## config.mk

```make
export PLATFORM = asap7
export DESIGN_NAME = gcd_unit
export DESIGN_NICKNAME = d
export VERILOG_FILES = /design/src/rtl/gcd_unit.sv
export SDC_FILE = /design/constraint.sdc
export NUM_CORES = 1
export LEC_CHECK = 0
export BUFFER_PORTS_ARGS = -buffer_cell BUFx2_ASAP7_75t_R
export CAP_MARGIN = 20
export CORE_MARGIN = 1.5
export CORE_UTILIZATION = 55
export CORNER = WC
export CTS_CLUSTER_SIZE = 30
export DETAILED_ROUTE_END_ITERATION = 7
export GPL_TIMING_DRIVEN = 1
export PLACE_DENSITY = 0.77
export SLEW_MARGIN = 20
export SYNTH_ARGS = -nofsm -noshare
export SYNTH_HDL_FRONTEND = slang
export SYNTH_SLANG_ARGS = --single-unit
```

## constraint.sdc

```tcl
# times in ps, capacitances in fF
create_clock -name clock -period 800 [get_ports clock]
set_clock_uncertainty 20 [all_clocks]
set_input_delay 120 -clock clock [delete_from_list [all_inputs] [get_ports clock]]
set_output_delay 120 -clock clock [all_outputs]
set_load 5 [all_outputs]
```

## src/rtl/gcd_unit.sv

```systemverilog
// gcd_unit: subtractive-Euclid GCD engine with valid/ready operand and result handshakes.
// One operation in flight; IDLE accepts, CALC does one compare/subtract per clock, DONE holds the result.
// Optional build macro GCD_CYCLE_COUNT_EN adds a 'cycles' output reporting CALC cycles used.
module gcd_unit #(
  parameter int unsigned WIDTH = 16
) (
  input  logic             clock,
  input  logic             reset,
  input  logic             in_valid,
  output logic             in_ready,
  input  logic [WIDTH-1:0] a_in,
  input  logic [WIDTH-1:0] b_in,
  output logic             out_valid,
  input  logic             out_ready,
  output logic [WIDTH-1:0] result,
  output logic             busy
`ifdef GCD_CYCLE_COUNT_EN
  ,
  output logic [WIDTH:0]   cycles
`endif
);

  localparam int unsigned CNT_W = WIDTH + 1;

  typedef enum logic [1:0] {
    S_IDLE = 2'd0,
    S_CALC = 2'd1,
    S_DONE = 2'd2
  } state_t;

  state_t           r_state;
  logic [WIDTH-1:0] r_a;
  logic [WIDTH-1:0] r_b;
  logic [WIDTH-1:0] r_result;

  logic w_any_zero;
  logic w_equal;
  logic w_a_gt_b;

  // Step decisions for the current operand pair
  assign w_any_zero = (r_a == '0) || (r_b == '0);
  assign w_equal    = (r_a == r_b);
  assign w_a_gt_b   = (r_a > r_b);

  // Handshake and status flags decode straight from the state register
  assign in_ready  = (r_state == S_IDLE);
  assign busy      = (r_state == S_CALC);
  assign out_valid = (r_state == S_DONE);
  assign result    = r_result;

  // Controller and datapath: accept, iterate larger-minus-smaller, hold result until taken
  always_ff @(posedge clock or posedge reset) begin
    if (reset) begin
      r_state  <= S_IDLE;
      r_a      <= '0;
      r_b      <= '0;
      r_result <= '0;
    end else begin
      case (r_state)
        S_IDLE: begin
          if (in_valid) begin
            r_a     <= a_in;
            r_b     <= b_in;
            r_state <= S_CALC;
          end
        end
        S_CALC: begin
          if (w_any_zero) begin
            r_result <= r_a | r_b;
            r_state  <= S_DONE;
          end else if (w_equal) begin
            r_result <= r_a;
            r_state  <= S_DONE;
          end else if (w_a_gt_b) begin
            r_a <= r_a - r_b;
          end else begin
            r_b <= r_b - r_a;
          end
        end
        S_DONE: begin
          if (out_ready) begin
            r_state <= S_IDLE;
          end
        end
        default: begin
          r_state <= S_IDLE;
        end
      endcase
    end
  end

`ifdef GCD_CYCLE_COUNT_EN
  logic [CNT_W-1:0] r_cycles;

  assign cycles = r_cycles;

  // Cleared on accept, counts every CALC cycle, then holds through DONE and IDLE
  always_ff @(posedge clock or posedge reset) begin
    if (reset) begin
      r_cycles <= '0;
    end else if ((r_state == S_IDLE) && in_valid) begin
      r_cycles <= '0;
    end else if (r_state == S_CALC) begin
      r_cycles <= r_cycles + CNT_W'(1);
    end
  end
`endif

endmodule

```

## asap7_excerpts/config.mk

```make
# Some lines of asap7/config.mk
# The design's config.mk overrides what is set with ?=.
export DONT_USE_CELLS          = *x1p*_ASAP7* *xp*_ASAP7*
export DONT_USE_CELLS          += SDF* ICG*
export IO_PLACER_H             ?= M4
export IO_PLACER_V             ?= M5
export PLACE_DENSITY ?= 0.60
export MIN_ROUTING_LAYER       ?= M2
export MIN_CLK_ROUTING_LAYER   ?= M4
export MAX_ROUTING_LAYER       ?= M7
```

## asap7_excerpts/tech.lef

```lef
# Some lines of asap7/lef/asap7_tech_1x_201209.lef
LAYER M1
  TYPE ROUTING ;
  DIRECTION VERTICAL ;
  PITCH 0.036 ;
  WIDTH 0.018 ;
END M1
LAYER M2
  TYPE ROUTING ;
  DIRECTION HORIZONTAL ;
  WIDTH 0.018 ;
  PITCH 0.045 0.036 ;
END M2
LAYER M3
  TYPE ROUTING ;
  DIRECTION VERTICAL ;
  PITCH 0.036 ;
  WIDTH 0.018 ;
END M3
LAYER M4
  TYPE ROUTING ;
  DIRECTION HORIZONTAL ;
  PITCH 0.048 ;
  WIDTH 0.024 ;
END M4
LAYER M5
  TYPE ROUTING ;
  DIRECTION VERTICAL ;
  PITCH 0.048 ;
  WIDTH 0.024 ;
END M5
LAYER M6
  TYPE ROUTING ;
  DIRECTION HORIZONTAL ;
  PITCH 0.064 ;
  WIDTH 0.032 ;
END M6
LAYER M7
  TYPE ROUTING ;
  DIRECTION VERTICAL ;
  PITCH 0.064 ;
  WIDTH 0.032 ;
  TYPE ROUTING ;
  DIRECTION VERTICAL ;
END M7
# Some lines of asap7/lef/asap7sc7p5t_28_R_1x_220121a.lef
SITE asap7sc7p5t
  CLASS CORE ;
  SIZE 0.054 BY 0.270 ;
END asap7sc7p5t
```

## asap7_excerpts/setRC.tcl

```tcl
# Some lines of asap7/setRC.tcl
# kohm/um and fF/um, for estimates until the routed wires are extracted.
set_layer_rc -layer M2 -resistance 4.62311E-02 -capacitance 1.84542E-01
set_layer_rc -layer M3 -resistance 3.63251E-02 -capacitance 1.53955E-01
set_layer_rc -layer M4 -resistance 2.03083E-02 -capacitance 1.89434E-01
set_layer_rc -layer M5 -resistance 1.93005E-02 -capacitance 1.71593E-01
set_layer_rc -layer M6 -resistance 1.18619E-02 -capacitance 1.76146E-01
set_layer_rc -layer M7 -resistance 1.25311E-02 -capacitance 1.47030E-01
set_wire_rc -signal -resistance 3.23151E-02 -capacitance 1.73323E-01
set_wire_rc -clock -resistance 5.13971E-02 -capacitance 1.44549E-01
```

## asap7_excerpts/cells.lib

```liberty
/* Excerpt of the cell library that the flow read, with its values unchanged. Cells: for some kinds
   of gate, the type with the most instances after synthesis of run 1. It also covers part of the
   worst setup path after synthesis of run 1. Some of that path's arcs have their delay table, with
   only the index points near the path's slews and loads. Of an arc's conditions, only those that
   set its delay on the path are kept. The other tables are samples, cut to their first index
   points. All files have the units and conditions of the first. Other cells, attributes and tables
   are omitted. */
/* asap7/lib/NLDM/asap7sc7p5t_AO_RVT_SS_nldm_211120.lib.gz */
library (asap7sc7p5t_AO_RVT_SS_nldm_211120) {
  delay_model : table_lookup;
  capacitive_load_unit (1,ff);
  leakage_power_unit : "1pW";
  time_unit : "1ps";
  voltage_unit : "1V";
  nom_temperature : 100;
  nom_voltage : 0.63;
  operating_conditions (PVT_0P63V_100C) {
    process : 1;
    temperature : 100;
    voltage : 0.63;
  }
  lu_table_template (delay_template_7x7_x1) {
    variable_1 : input_net_transition;
    variable_2 : total_output_net_capacitance;
  }
  cell (AO21x1_ASAP7_75t_R) {
    area : 0.08748;
    leakage_power () {
      value : 1595.57;
    }
    pin (Y) {
      direction : output;
      function : "(A1 * A2) + (B)";
    }
    pin (A1) {
      direction : input;
      capacitance : 0.514506;
    }
    pin (A2) {
      direction : input;
      capacitance : 0.528252;
    }
    pin (B) {
      direction : input;
      capacitance : 0.529141;
    }
  }
  cell (AO22x2_ASAP7_75t_R) {
    area : 0.1458;
    pin (Y) {
      direction : output;
      function : "(A1 * A2) + (B1 * B2)";
      timing () {
        related_pin : "B2";
        timing_sense : positive_unate;
        timing_type : combinational;
        when : "(!A1 * A2 * B1)";
        cell_fall (delay_template_7x7_x1) {
          index_1 ("10, 20, 40, 80");
          index_2 ("2.88, 5.76");
          values ( \
            "45.0536, 53.8265", \
            "47.6936, 56.4663", \
            "53.9151, 62.5897", \
            "64.8341, 73.7396" \
          );
        }
      }
    }
    pin (A1) {
      direction : input;
      capacitance : 0.470834;
    }
    pin (A2) {
      direction : input;
      capacitance : 0.516788;
    }
    pin (B1) {
      direction : input;
      capacitance : 0.504317;
    }
    pin (B2) {
      direction : input;
      capacitance : 0.543511;
    }
  }
}
/* asap7/lib/NLDM/asap7sc7p5t_INVBUF_RVT_SS_nldm_220122.lib.gz */
library (asap7sc7p5t_INVBUF_RVT_SS_nldm_211120) {
  lu_table_template (delay_template_7x7_x1) {
    variable_1 : input_net_transition;
    variable_2 : total_output_net_capacitance;
  }
  cell (BUFx2_ASAP7_75t_R) {
    area : 0.0729;
    pin (Y) {
      direction : output;
      function : "A";
      timing () {
        related_pin : "A";
        timing_sense : positive_unate;
        timing_type : combinational;
        cell_rise (delay_template_7x7_x1) {
          index_1 ("80, 160");
          index_2 ("2.88, 5.76, 11.52");
          values ( \
            "52.3365, 62.1418, 80.8792", \
            "66.7068, 76.5867, 95.437" \
          );
        }
      }
    }
    pin (A) {
      direction : input;
      capacitance : 0.5065;
    }
  }
  cell (INVx1_ASAP7_75t_R) {
    area : 0.04374;
    leakage_power () {
      value : 707.158;
    }
    pin (Y) {
      direction : output;
      function : "!A";
      timing () {
        related_pin : "A";
        timing_sense : negative_unate;
        timing_type : combinational;
        cell_rise (delay_template_7x7_x1) {
          index_1 ("80, 160, 320");
          index_2 ("2.88, 5.76, 11.52");
          values ( \
            "49.924, 70.5385, 107.323", \
            "67.3146, 96.2208, 137.845", \
            "89.6068, 130.32, 188.379" \
          );
        }
      }
    }
    pin (A) {
      direction : input;
      capacitance : 0.578766;
    }
  }
}
/* asap7/lib/NLDM/asap7sc7p5t_SEQ_RVT_SS_nldm_220123.lib */
library (asap7sc7p5t_SEQ_RVT_SS_nldm_220123) {
  lu_table_template (delay_template_7x7) {
    variable_1 : input_net_transition;
    variable_2 : total_output_net_capacitance;
  }
  power_lut_template (passive_power_template_7x1) {
    variable_1 : input_transition_time;
  }
  cell (DFFASRHQNx1_ASAP7_75t_R) {
    area : 0.37908;
    leakage_power () {
      value : 4004.39;
    }
    pin (QN) {
      direction : output;
      function : "IQN";
      timing () {
        related_pin : "CLK";
        timing_sense : non_unate;
        timing_type : rising_edge;
        cell_fall (delay_template_7x7) {
          index_1 ("5, 10, 20");
          index_2 ("2.88, 5.76, 11.52");
          values ( \
            "103.894, 124.444, 157.11", \
            "105.75, 126.286, 158.988", \
            "109.433, 129.978, 162.66" \
          );
        }
      }
    }
    pin (CLK) {
      direction : input;
      capacitance : 0.433982;
      internal_power () {
        when : "(!D * !RESETN * !SETN * !QN)";
        rise_power (passive_power_template_7x1) {
          index_1 ("5, 10");
          values ( \
            "0.212268, 0.210696" \
          );
        }
      }
    }
    pin (D) {
      direction : input;
      capacitance : 0.527811;
    }
    pin (RESETN) {
      direction : input;
      capacitance : 0.704025;
    }
    pin (SETN) {
      direction : input;
      capacitance : 1.02641;
    }
    ff (IQN,IQNN) {
      clear : "!SETN";
      clocked_on : "CLK";
      next_state : "!D";
      preset : "!RESETN";
    }
  }
}
/* asap7/lib/NLDM/asap7sc7p5t_SIMPLE_RVT_SS_nldm_211120.lib.gz */
library (asap7sc7p5t_SIMPLE_RVT_SS_nldm_211120) {
  lu_table_template (delay_template_7x7_x1) {
    variable_1 : input_net_transition;
    variable_2 : total_output_net_capacitance;
  }
  cell (AND2x2_ASAP7_75t_R) {
    area : 0.08748;
    leakage_power () {
      value : 2258.46;
    }
    pin (Y) {
      direction : output;
      function : "(A * B)";
    }
    pin (A) {
      direction : input;
      capacitance : 0.447496;
    }
    pin (B) {
      direction : input;
      capacitance : 0.490388;
    }
  }
  cell (AND3x1_ASAP7_75t_R) {
    area : 0.08748;
    pin (Y) {
      direction : output;
      function : "(A * B * C)";
      timing () {
        related_pin : "B";
        timing_sense : positive_unate;
        timing_type : combinational;
        cell_rise (delay_template_7x7_x1) {
          index_1 ("40, 80");
          index_2 ("0.72, 1.44");
          values ( \
            "42.0792, 47.922", \
            "49.7232, 55.8127" \
          );
        }
      }
    }
    pin (A) {
      direction : input;
      capacitance : 0.548668;
    }
    pin (B) {
      direction : input;
      capacitance : 0.511133;
    }
    pin (C) {
      direction : input;
      capacitance : 0.510343;
    }
  }
  cell (OR2x2_ASAP7_75t_R) {
    area : 0.08748;
    pin (Y) {
      direction : output;
      function : "(A) + (B)";
      timing () {
        related_pin : "B";
        timing_sense : positive_unate;
        timing_type : combinational;
        cell_fall (delay_template_7x7_x1) {
          index_1 ("40, 80, 160");
          index_2 ("1.44, 2.88");
          values ( \
            "45.0362, 50.2291", \
            "54.9314, 60.3567", \
            "68.0099, 73.7412" \
          );
        }
      }
    }
    pin (A) {
      direction : input;
      capacitance : 0.473034;
    }
    pin (B) {
      direction : input;
      capacitance : 0.486821;
    }
  }
}
```

* Use of the excerpt's cells after synthesis of run 1 *
instances and area
  cell                           count  total area (um^2)
  INVx1                          55     2.406
  DFFASRHQNx1                    50     18.954
  AND2x2                         41     3.587
  AO21x1                         39     3.412
  BUFx2                          20     1.458
  AND3x1                         19     1.662
  OR2x2                          3      0.262
  AO22x2                         1      0.146
  types not in the excerpt (38)  279    35.240
  total                          507    67.126

* Worst setup path after synthesis of run 1, arc by arc *
No wires, ideal clock.

launch
  path kind = register to register
  clock arrival at the launching flip-flop = 0.0 ps

arcs
  cell         arc        edges         input transition (ps)  load capacitance (fF)  arc delay (ps)  arrival at the output (ps)
  DFFASRHQNx1  CLK to QN  rise to fall  0.0                    5.64                   121.7           121.7
  INVx1        A to Y     fall to rise  85.9                   3.85                   58.4            180.1
  FAx1         B to CON   rise to fall  73.7                   1.82                   54.9            235.0
  OR2x2        B to Y     fall to fall  64.3                   0.88                   49.0            284.0
  MAJx2        C to Y     fall to fall  16.4                   0.87                   42.4            326.3
  AO32x1       A2 to Y    fall to fall  16.6                   2.38                   55.8            382.1
  AO22x2       B2 to Y    fall to fall  34.5                   4.27                   56.4            438.5
  AOI21x1      A1 to Y    fall to rise  32.0                   5.75                   53.7            492.2
  BUFx2        A to Y     rise to rise  92.2                   5.23                   62.5            554.7
  AND3x1       B to Y     rise to rise  44.4                   0.53                   41.3            596.1
  AO21x1       B to Y     rise to rise  18.2                   0.53                   23.1            619.1

end of the path
  data arrival time = 619.1 ps
  required time = 745.2 ps
  setup slack = 126.1 ps

==> metrics.md, run 1 <==
| Metric | Value |
|---|---|
| Pre-antenna DRT Iters | 4 |
| P&R area growth vs syn | 10.88% |
| Initial Util | 56.42% |
| Final nets | 636 |
| # DRC | 0 |
| Worst reg2reg path depth | 10 |
| Critical path required time | 834 ps |
| Clk sink count | 50 |
| Fmax | 1425 MHz |
| Critical path class | flop to flop |
| Worst Tran Pin Value | 187.8 ps |
| Wire per inst | 2.437 um |
| RSZ-0062 raised after global routing | false |
| Sequential-to-total area share from yosys stat | 28.24% |
| Wire length on M2 | 571 um |
| Number of global-route vias before repair | 4808 |
| # setup viols final | 0 |
| Detail Route M4 WL | 215 um |
| Row cnt | 40 |
| Critical Path End Type | flop |
| Slew headroom | 41.30% |
| GR Util All Layers | 10.10% |
| DR vias | 5405 |
| CP max FO | 17 |
| Core ar. | 119.0 um2 |
| Post-Syn Area per Cell | 0.1324 um2 |
| Post-CTS Setup Repair Bufs | 0 |
| CTS max path bufs | 2 |
| Worst path arrival time | 735 ps |
| Die Span X | 14.05 um |
| Hold path cells | 3 |
| Setup_tns | 0 ps |
| Final HPWL DP | 1248 um |
| Congestion Overflow GR | 0 |
| Status | finished clean |
| H-tree depth | 2 |
| Largest cells by area after synthesis | DFFASRHQNx1 28%, XNOR2x2 5.7%, AND2x2 5.3% |
| Mapped Area | 67.13 um2 |
| CTS tree | built |
| Routability cong. | 0.6271 |
| PortBufs | 54 |
| Clock Tree Root | BUFx4 |
| Share of cells above drive strength 1 | 36.56% |
| Fin crit share | 87.69% |
| Slew Viols, Final | 0 |
| Commonest non-fill, non-tap cell in the layout | BUFx2 |
| Most frequent cells in the layout | 66 x BUFx2, 53 x INVx1, 50 x DFFASRHQNx1, 50 x TIEHIx1, 41 x AND2x2 |
| Ys Warns | 1 |
| Number of buffers created by CTS | 5 |
| Filler cell count | 644 |
| M3 wire len | 819 um |
| Max Cap Violations | 0 |
| Hold Path Origin | out_ready |
| I/O pin count | 55 |
| Hold-fix buffers at CTS | 0 |
| Primary FF master, synth | DFFASRHQNx1 |
| Post-synth top area share | 28.24% |
| Post-synth top area cell | DFFASRHQNx1 |
| Drt total wl | 1655 um |
| Reg clk slew, reported paths | 44 ps |
| Cells after Synth | 507 |
| First-pass GRT wire length | 2557 um |
| Die Area | 197.3 um2 |
| Crit start category | flop |
| Antenna Violating Nets Remaining | 0 |
| Diode count | 0 |
| Worst-Skew Late Latency | 87 ps |
| Async set-reset flop share out of synthesis | 100.0% |
| Initial DRC count | 115 |
| Unique masters post-synth | 46 |
| Largest net degree at the start of global routing | 32 |
| Fin crit period | 701.5 ps |
| Post-cts gate resize count | 0 |
| Die height | 14.05 um |
| Critical path origin | r_a[0] |
| Worst hold path type | primary input to flop |
| Seq cells post-synth | 50 |
| Reg-to-reg startpoint | r_a[0] |
| Vias per cell | 7.960 |
| Hold Violations, Final | 0 |
[area by class of cell]
cell class	instances	area [um2]	area share, %
tie	50	2.187	2.938
inverter	56	2.493	3.350
sequential	50	18.95	25.47
tap	80	2.333	3.134
clock inverter	1	0.07290	0.09794
multi-input combinational	371	43.07	57.86
timing repair buffer	64	4.666	6.268
clock buffer	7	0.6561	0.8815
[final timing paths]
| check | end | slack [ps] |
|---|---|---|
| worst max register to register | r_b[10] | 98 |
| worst min register to register | result[0] | 63 |
| worst max-delay path | r_b[10] | 98 |
| min in group asynchronous | result[2] | 45 |
| worst min-delay path | r_state[1] | 41 |
| max in group asynchronous | r_a[0] | 531 |
[synthesized netlist by cell type (all sizes together) (2+ instances only)]
master / count
BUF: 29
OR4: 4
NAND2: 28
OAI21: 3
NOR3: 3
AOI21: 28
XNOR2: 28
AND3: 19
INV: 56
AND4: 11
AO31: 4
AO221: 5
AOI211: 5
OA31: 2
OR2: 3
NOR2: 13
AOI221: 5
OA211: 23
AOI22: 7
DFFASRHQN: 50
AND5: 4
AO21: 40
AND2: 42
AO32: 12
OA21: 23
MAJ: 4
AO22: 23
OR3: 13
FA: 2
OA221: 4
XOR2: 9
[worst max-delay path: stages, from the launching register on]
cell	delay [ps]
DFFASRHQNx1	132
AND2x2	59
FAx1	49
OR2x2	50
MAJx2	36
AO32x1	53
AO22x2	59
AOI21x1	33
BUFx2	71
OA211x2	82
AOI22x1	22
[registers in the layout, summed over array words and instances, names as in the netlist]
signal	flops
r_a	16
r_b	16
r_state	2
result	16
[metrics by stage]
stage / cells / setup slack (ps) / utilization [%] / instance area [um2] / hold WS (ps)
after floorplan: 556 / 126.1 / - / 69.27 / 60.67
after global placement: 671 / 117.9 / 61.95 / 73.70 / 63.49
after detailed placement: 671 / 108.1 / 61.95 / 73.70 / 64.60
after CTS: 679 / 102.2 / 62.56 / 74.43 / 41.89
after global routing: 679 / 82.25 / 62.56 / 74.43 / 39.97
final: 679 / 98.49 / 62.56 / 74.43 / 41.48
[cell families after synthesis]
| family | count (synthesis) | share of synthesized area, % |
|---|---|---|
| adders and majority gates | 6 | 1.390 |
| and+or+nand+nor | 141 | 19.57 |
| buffers and inverters | 85 | 7.537 |
| xor gates and xnor gates | 37 | 8.927 |
| other | 1 | 0.06516 |
| DFF | 50 | 28.24 |
| AOI/OAI and AO/OA | 187 | 34.27 |
[metal layers]
layer	GRT usage (%)	part of all wire (%)	vias to the layer above
M3	20.72	49	432
M7	0	0	-
M6	0	0	0
M4	2.465	13	47
M1	-	-	1947
M5	2.366	3.0	0
M2	23.51	35	2979
Power of run 1 is left out: the tool's default activity adds up to more than one toggle a clock period on the data nets, which glitch-free logic cannot reach.
==> inputs of run 2 (changes only) <==
==> constraint.sdc (replaced) <==
# times in ps, capacitances in fF
create_clock -name clock -period 800 [get_ports clock]
set_clock_uncertainty 20 [all_clocks]
set_input_delay 160 -clock clock [delete_from_list [all_inputs] [get_ports clock]]
set_output_delay 160 -clock clock [all_outputs]
set_load 5 [all_outputs]
==> metrics.md, run 2 (synthesized netlist as in run 1, its figures left out) <==
| Metric | Value |
|---|---|
| Status | finished clean |
| PortBufs | 54 |
| R2R Setup Slk | 99 ps |
| Reg clk slew, reported paths | 45 ps |
| Hold path cells | 1 |
| Row cnt | 40 |
| Fmax | 1420 MHz |
| Slew headroom | 41.06% |
| Slew Viols, Final | 0 |
| Worst reg2reg path depth | 10 |
| Worst Tran Pin Value | 188.6 ps |
| Post-CTS Setup Repair Bufs | 0 |
| Core ar. | 119.0 um2 |
| First-pass GRT wire length | 2587 um |
| P&R area growth vs syn | 10.88% |
| Crit start category | flop |
| Pre-CTS setup slack | 110.0 ps |
| # setup viols final | 0 |
| CTS max path bufs | 2 |
| Drt total wl | 1669 um |
| DR vias | 5395 |
| Post-cts gate resize count | 0 |
| Capturing point of the worst reg2reg path | r_b[10] |
| Die Span X | 14.05 um |
| Diode count | 0 |
| Hold Crit Endpoint | result[15] |
| Final HPWL DP | 1261 um |
| RSZ-0062 raised after global routing | false |
| Number of buffers created by CTS | 5 |
| Routability cong. | 0.6223 |
| Setup_tns | 0 ps |
| Worst-Skew Late Latency | 88 ps |
| CTS tree | built |
| Hold-fix buffers at CTS | 0 |
| Initial Util | 56.42% |
| Critical path required time | 620 ps |
| Worst hold path type | flop to flop |
| Share of cells above drive strength 1 | 36.56% |
| Final Instance Area | 74.43 um2 |
| Reg-to-reg startpoint | r_a[0] |
| Fin crit share | 88.00% |
| Most frequent cells in the layout | 66 x BUFx2, 53 x INVx1, 50 x DFFASRHQNx1, 50 x TIEHIx1, 41 x AND2x2 |
| Die Area | 197.3 um2 |
| Clock Tree Root | BUFx4 |
| # DRC | 0 |
| Clk sink count | 50 |
| Commonest non-fill, non-tap cell in the layout | BUFx2 |
| Antenna Violating Nets Remaining | 0 |
| H-tree depth | 2 |
| Critical Path End Type | output pin |
| Fin crit period | 704.0 ps |
| CP max FO | 22 |
| Number of global-route vias before repair | 4963 |
| Congestion Overflow GR | 0 |
| Largest net degree at the start of global routing | 32 |
| DP Area | 73.70 um2 |
| Final nets | 636 |
| Vias per cell | 7.946 |
| GR Util All Layers | 10.15% |
| Die height | 14.05 um |
| I/O pin count | 55 |
| Worst path arrival time | 524 ps |
| Max Cap Violations | 0 |
| Critical path class | flop to output pin |
| Initial DRC count | 207 |
| Hold Path Origin | result[15] |
| Wire per inst | 2.458 um |
| Final setup margin | 95.97 ps |
| Pre-antenna DRT Iters | 4 |
| Hold Violations, Final | 0 |
==> run 2: cell counts in the layout (fill, tap and decap cells not counted) <==
No cell type changed its count.
==> run 2: area by class of cell <==
class	instances	area, um2
Fill cell	627	44.54
Multi-Input combinational cell	371	43.07
Sequential cell	50	18.95
Timing Repair Buffer	64	4.666
Inverter	56	2.493
Tap cell	80	2.333
Tie cell	50	2.187
Clock buffer	7	0.6561
Clock inverter	1	0.07290
==> run 2: how the worst max path moves through the flow <==
stage          depth (start not counted)       start  slack [ps]      end
4_1_cts                                5  r_state[0]         102     busy
3_3_place_gp                          10      r_a[0]         117  r_b[10]
5_1_grt                                5  r_state[0]          75     busy
2_1_floorplan                         10      r_b[1]         126   r_b[4]
6_report                               5  r_state[0]          96     busy
3_5_place_dp                          10      r_a[0]         110  r_b[10]
==> run 2: through the flow <==
stage	std cells	utilization (%)	hold slack (ps)
floorplan	556	-	60.67
global placement	671	61.95	63.53
detailed placement	671	61.95	64.58
CTS	679	62.56	63.81
global route	679	62.56	66.45
finish	679	62.56	62.64
==> run 2: metal layers <==
layer,vias to the layer above,global-route usage [%],wire length [um]
M1,1947,-,-
M2,2965,23.21,570
M3,445,21.24,838
M4,38,2.586,219
M5,0,2.160,42
M6,0,0,0
M7,-,0,0
==> run 2: worst max-delay path, cell delays in order (launching register included) <==
cell         delay, ps
DFFASRHQNx1         99
INVx1               47
NAND2x1             30
INVx2               71
BUFx2              110
BUFx2               71
Power of run 2 is left out for the same reason.
==> inputs of run 3 (changes only) <==
BUFFER_PORTS_ARGS = -buffer_cell BUFx4_ASAP7_75t_R   (was -buffer_cell BUFx2_ASAP7_75t_R)
CAP_MARGIN = 40   (was 20)
==> metrics.md, run 3 (synthesized netlist as in run 1, its figures left out) <==
| Metric | Value |
|---|---|
| CTS max path bufs | 2 |
| Vias per cell | 7.959 |
| Hold-fix buffers at CTS | 0 |
| Die Area | 197.3 um2 |
| GR Util All Layers | 10.16% |
| RSZ-0062 raised after global routing | false |
| Initial DRC count | 121 |
| Worst Tran Pin Value | 226.8 ps |
| Most frequent cells in the layout | 59 x BUFx4, 53 x INVx1, 50 x DFFASRHQNx1, 50 x TIEHIx1, 41 x AND2x2 |
| Share of cells above drive strength 1 | 36.88% |
| Worst-Skew Late Latency | 89 ps |
| Pre-antenna DRT Iters | 4 |
| Congestion Overflow GR | 0 |
| Antenna Violating Nets Remaining | 0 |
| Detail Route M4 WL | 248 um |
| Wire length on M2 | 567 um |
| P&R area growth vs syn | 13.81% |
| # DRC | 0 |
| Clk sink count | 50 |
| H-tree depth | 2 |
| Routability cong. | 0.6087 |
| Status | finished clean |
| Drt total wl | 1662 um |
| M3 wire len | 801 um |
| Fmax | 1371 MHz |
| Critical Path End Type | flop |
| Clock Tree Root | BUFx4 |
| Fin crit share | 91.17% |
| Die Span X | 14.05 um |
| Diode count | 0 |
| Hold Path Origin | result[1] |
| Hold Violations, Final | 0 |
| Slew headroom | 29.12% |
| Post-cts gate resize count | 0 |
| Final nets | 639 |
| Core ar. | 119.0 um2 |
| Critical path class | flop to flop |
| Worst hold path type | flop to flop |
| Worst path arrival time | 796 ps |
| Reg clk slew, reported paths | 47 ps |
| # setup viols final | 0 |
| Setup_tns | 0 ps |
| Max Cap Violations | 0 |
| Row cnt | 40 |
| Number of global-route vias before repair | 4831 |
| Fin crit period | 729.3 ps |
| Reg-to-reg startpoint | r_a[0] |
| Wire per inst | 2.437 um |
| Crit start category | flop |
| Number of buffers created by CTS | 5 |
| Final HPWL DP | 1254 um |
| Post-CTS Setup Repair Bufs | 0 |
| Critical path required time | 866 ps |
| Commonest non-fill, non-tap cell in the layout | BUFx4 |
| CTS tree | built |
| Critical path origin | r_a[0] |
| I/O pin count | 55 |
| Die height | 14.05 um |
| Initial Util | 56.42% |
| First-pass GRT wire length | 2563 um |
| DR vias | 5428 |
| CP max FO | 16 |
| Largest net degree at the start of global routing | 33 |
| R2R Setup Slk | 71 ps |
| PortBufs | 54 |
| Slew Viols, Final | 0 |
## run 3: layer usage
| layer | vias up | part of all wire (%) | global-route usage, % |
|---|---|---|---|
| M4 | 43 | 15 | 3.047 |
| M3 | 496 | 48 | 20.55 |
| M7 | - | 0 | 0 |
| M1 | 1952 | - | - |
| M6 | 0 | 0 | 0 |
| M5 | 0 | 2.6 | 2.119 |
| M2 | 2937 | 34 | 23.74 |
## run 3: critical path, stage by stage (launching register included)
cell and delay [ps]:
DFFASRHQNx1 127, AND2x2 51, FAx1 43, OR2x2 52
MAJx2 43, AO32x1 60, AO22x2 61, AOI211x1 76
NOR2x2 106, OA221x2 87
## run 3: through the flow
step                      hold slack, ps  instances  cell area (um2)  setup WS [ps]  util [%]
after detailed placement           64.65        674            75.50          82.89     63.46
after floorplan                    60.67        556            69.27          126.1         -
after CTS                          64.05        682            76.40          76.27     64.22
after global routing               65.99        682            76.40          41.78     64.22
final                              62.76        682            76.40          70.65     64.22
after global placement             63.55        674            75.50          101.0     63.46
## run 3: final cells by class
class | count | area (um2)
multi-input cells | 371 | 43.07
fillers | 662 | 42.57
flip-flops and latches | 50 | 18.95
repair buffers | 67 | 6.459
inverters | 56 | 2.493
well taps | 80 | 2.333
tie cells | 50 | 2.187
clock buffers | 6 | 0.7144
clock inverters | 2 | 0.1895
## run 3: worst paths after layout
| path | endpoint | depth (start not counted) |
|---|---|---|
| max | r_a[11] | 9 |
| min | result[1] | 1 |
| max reg2reg | r_a[11] | 9 |
| min reg2reg | result[1] | 1 |
| max in group asynchronous | r_a[8] | 3 |
| min in group asynchronous | result[1] | 2 |
Power of run 3 is left out for the same reason.
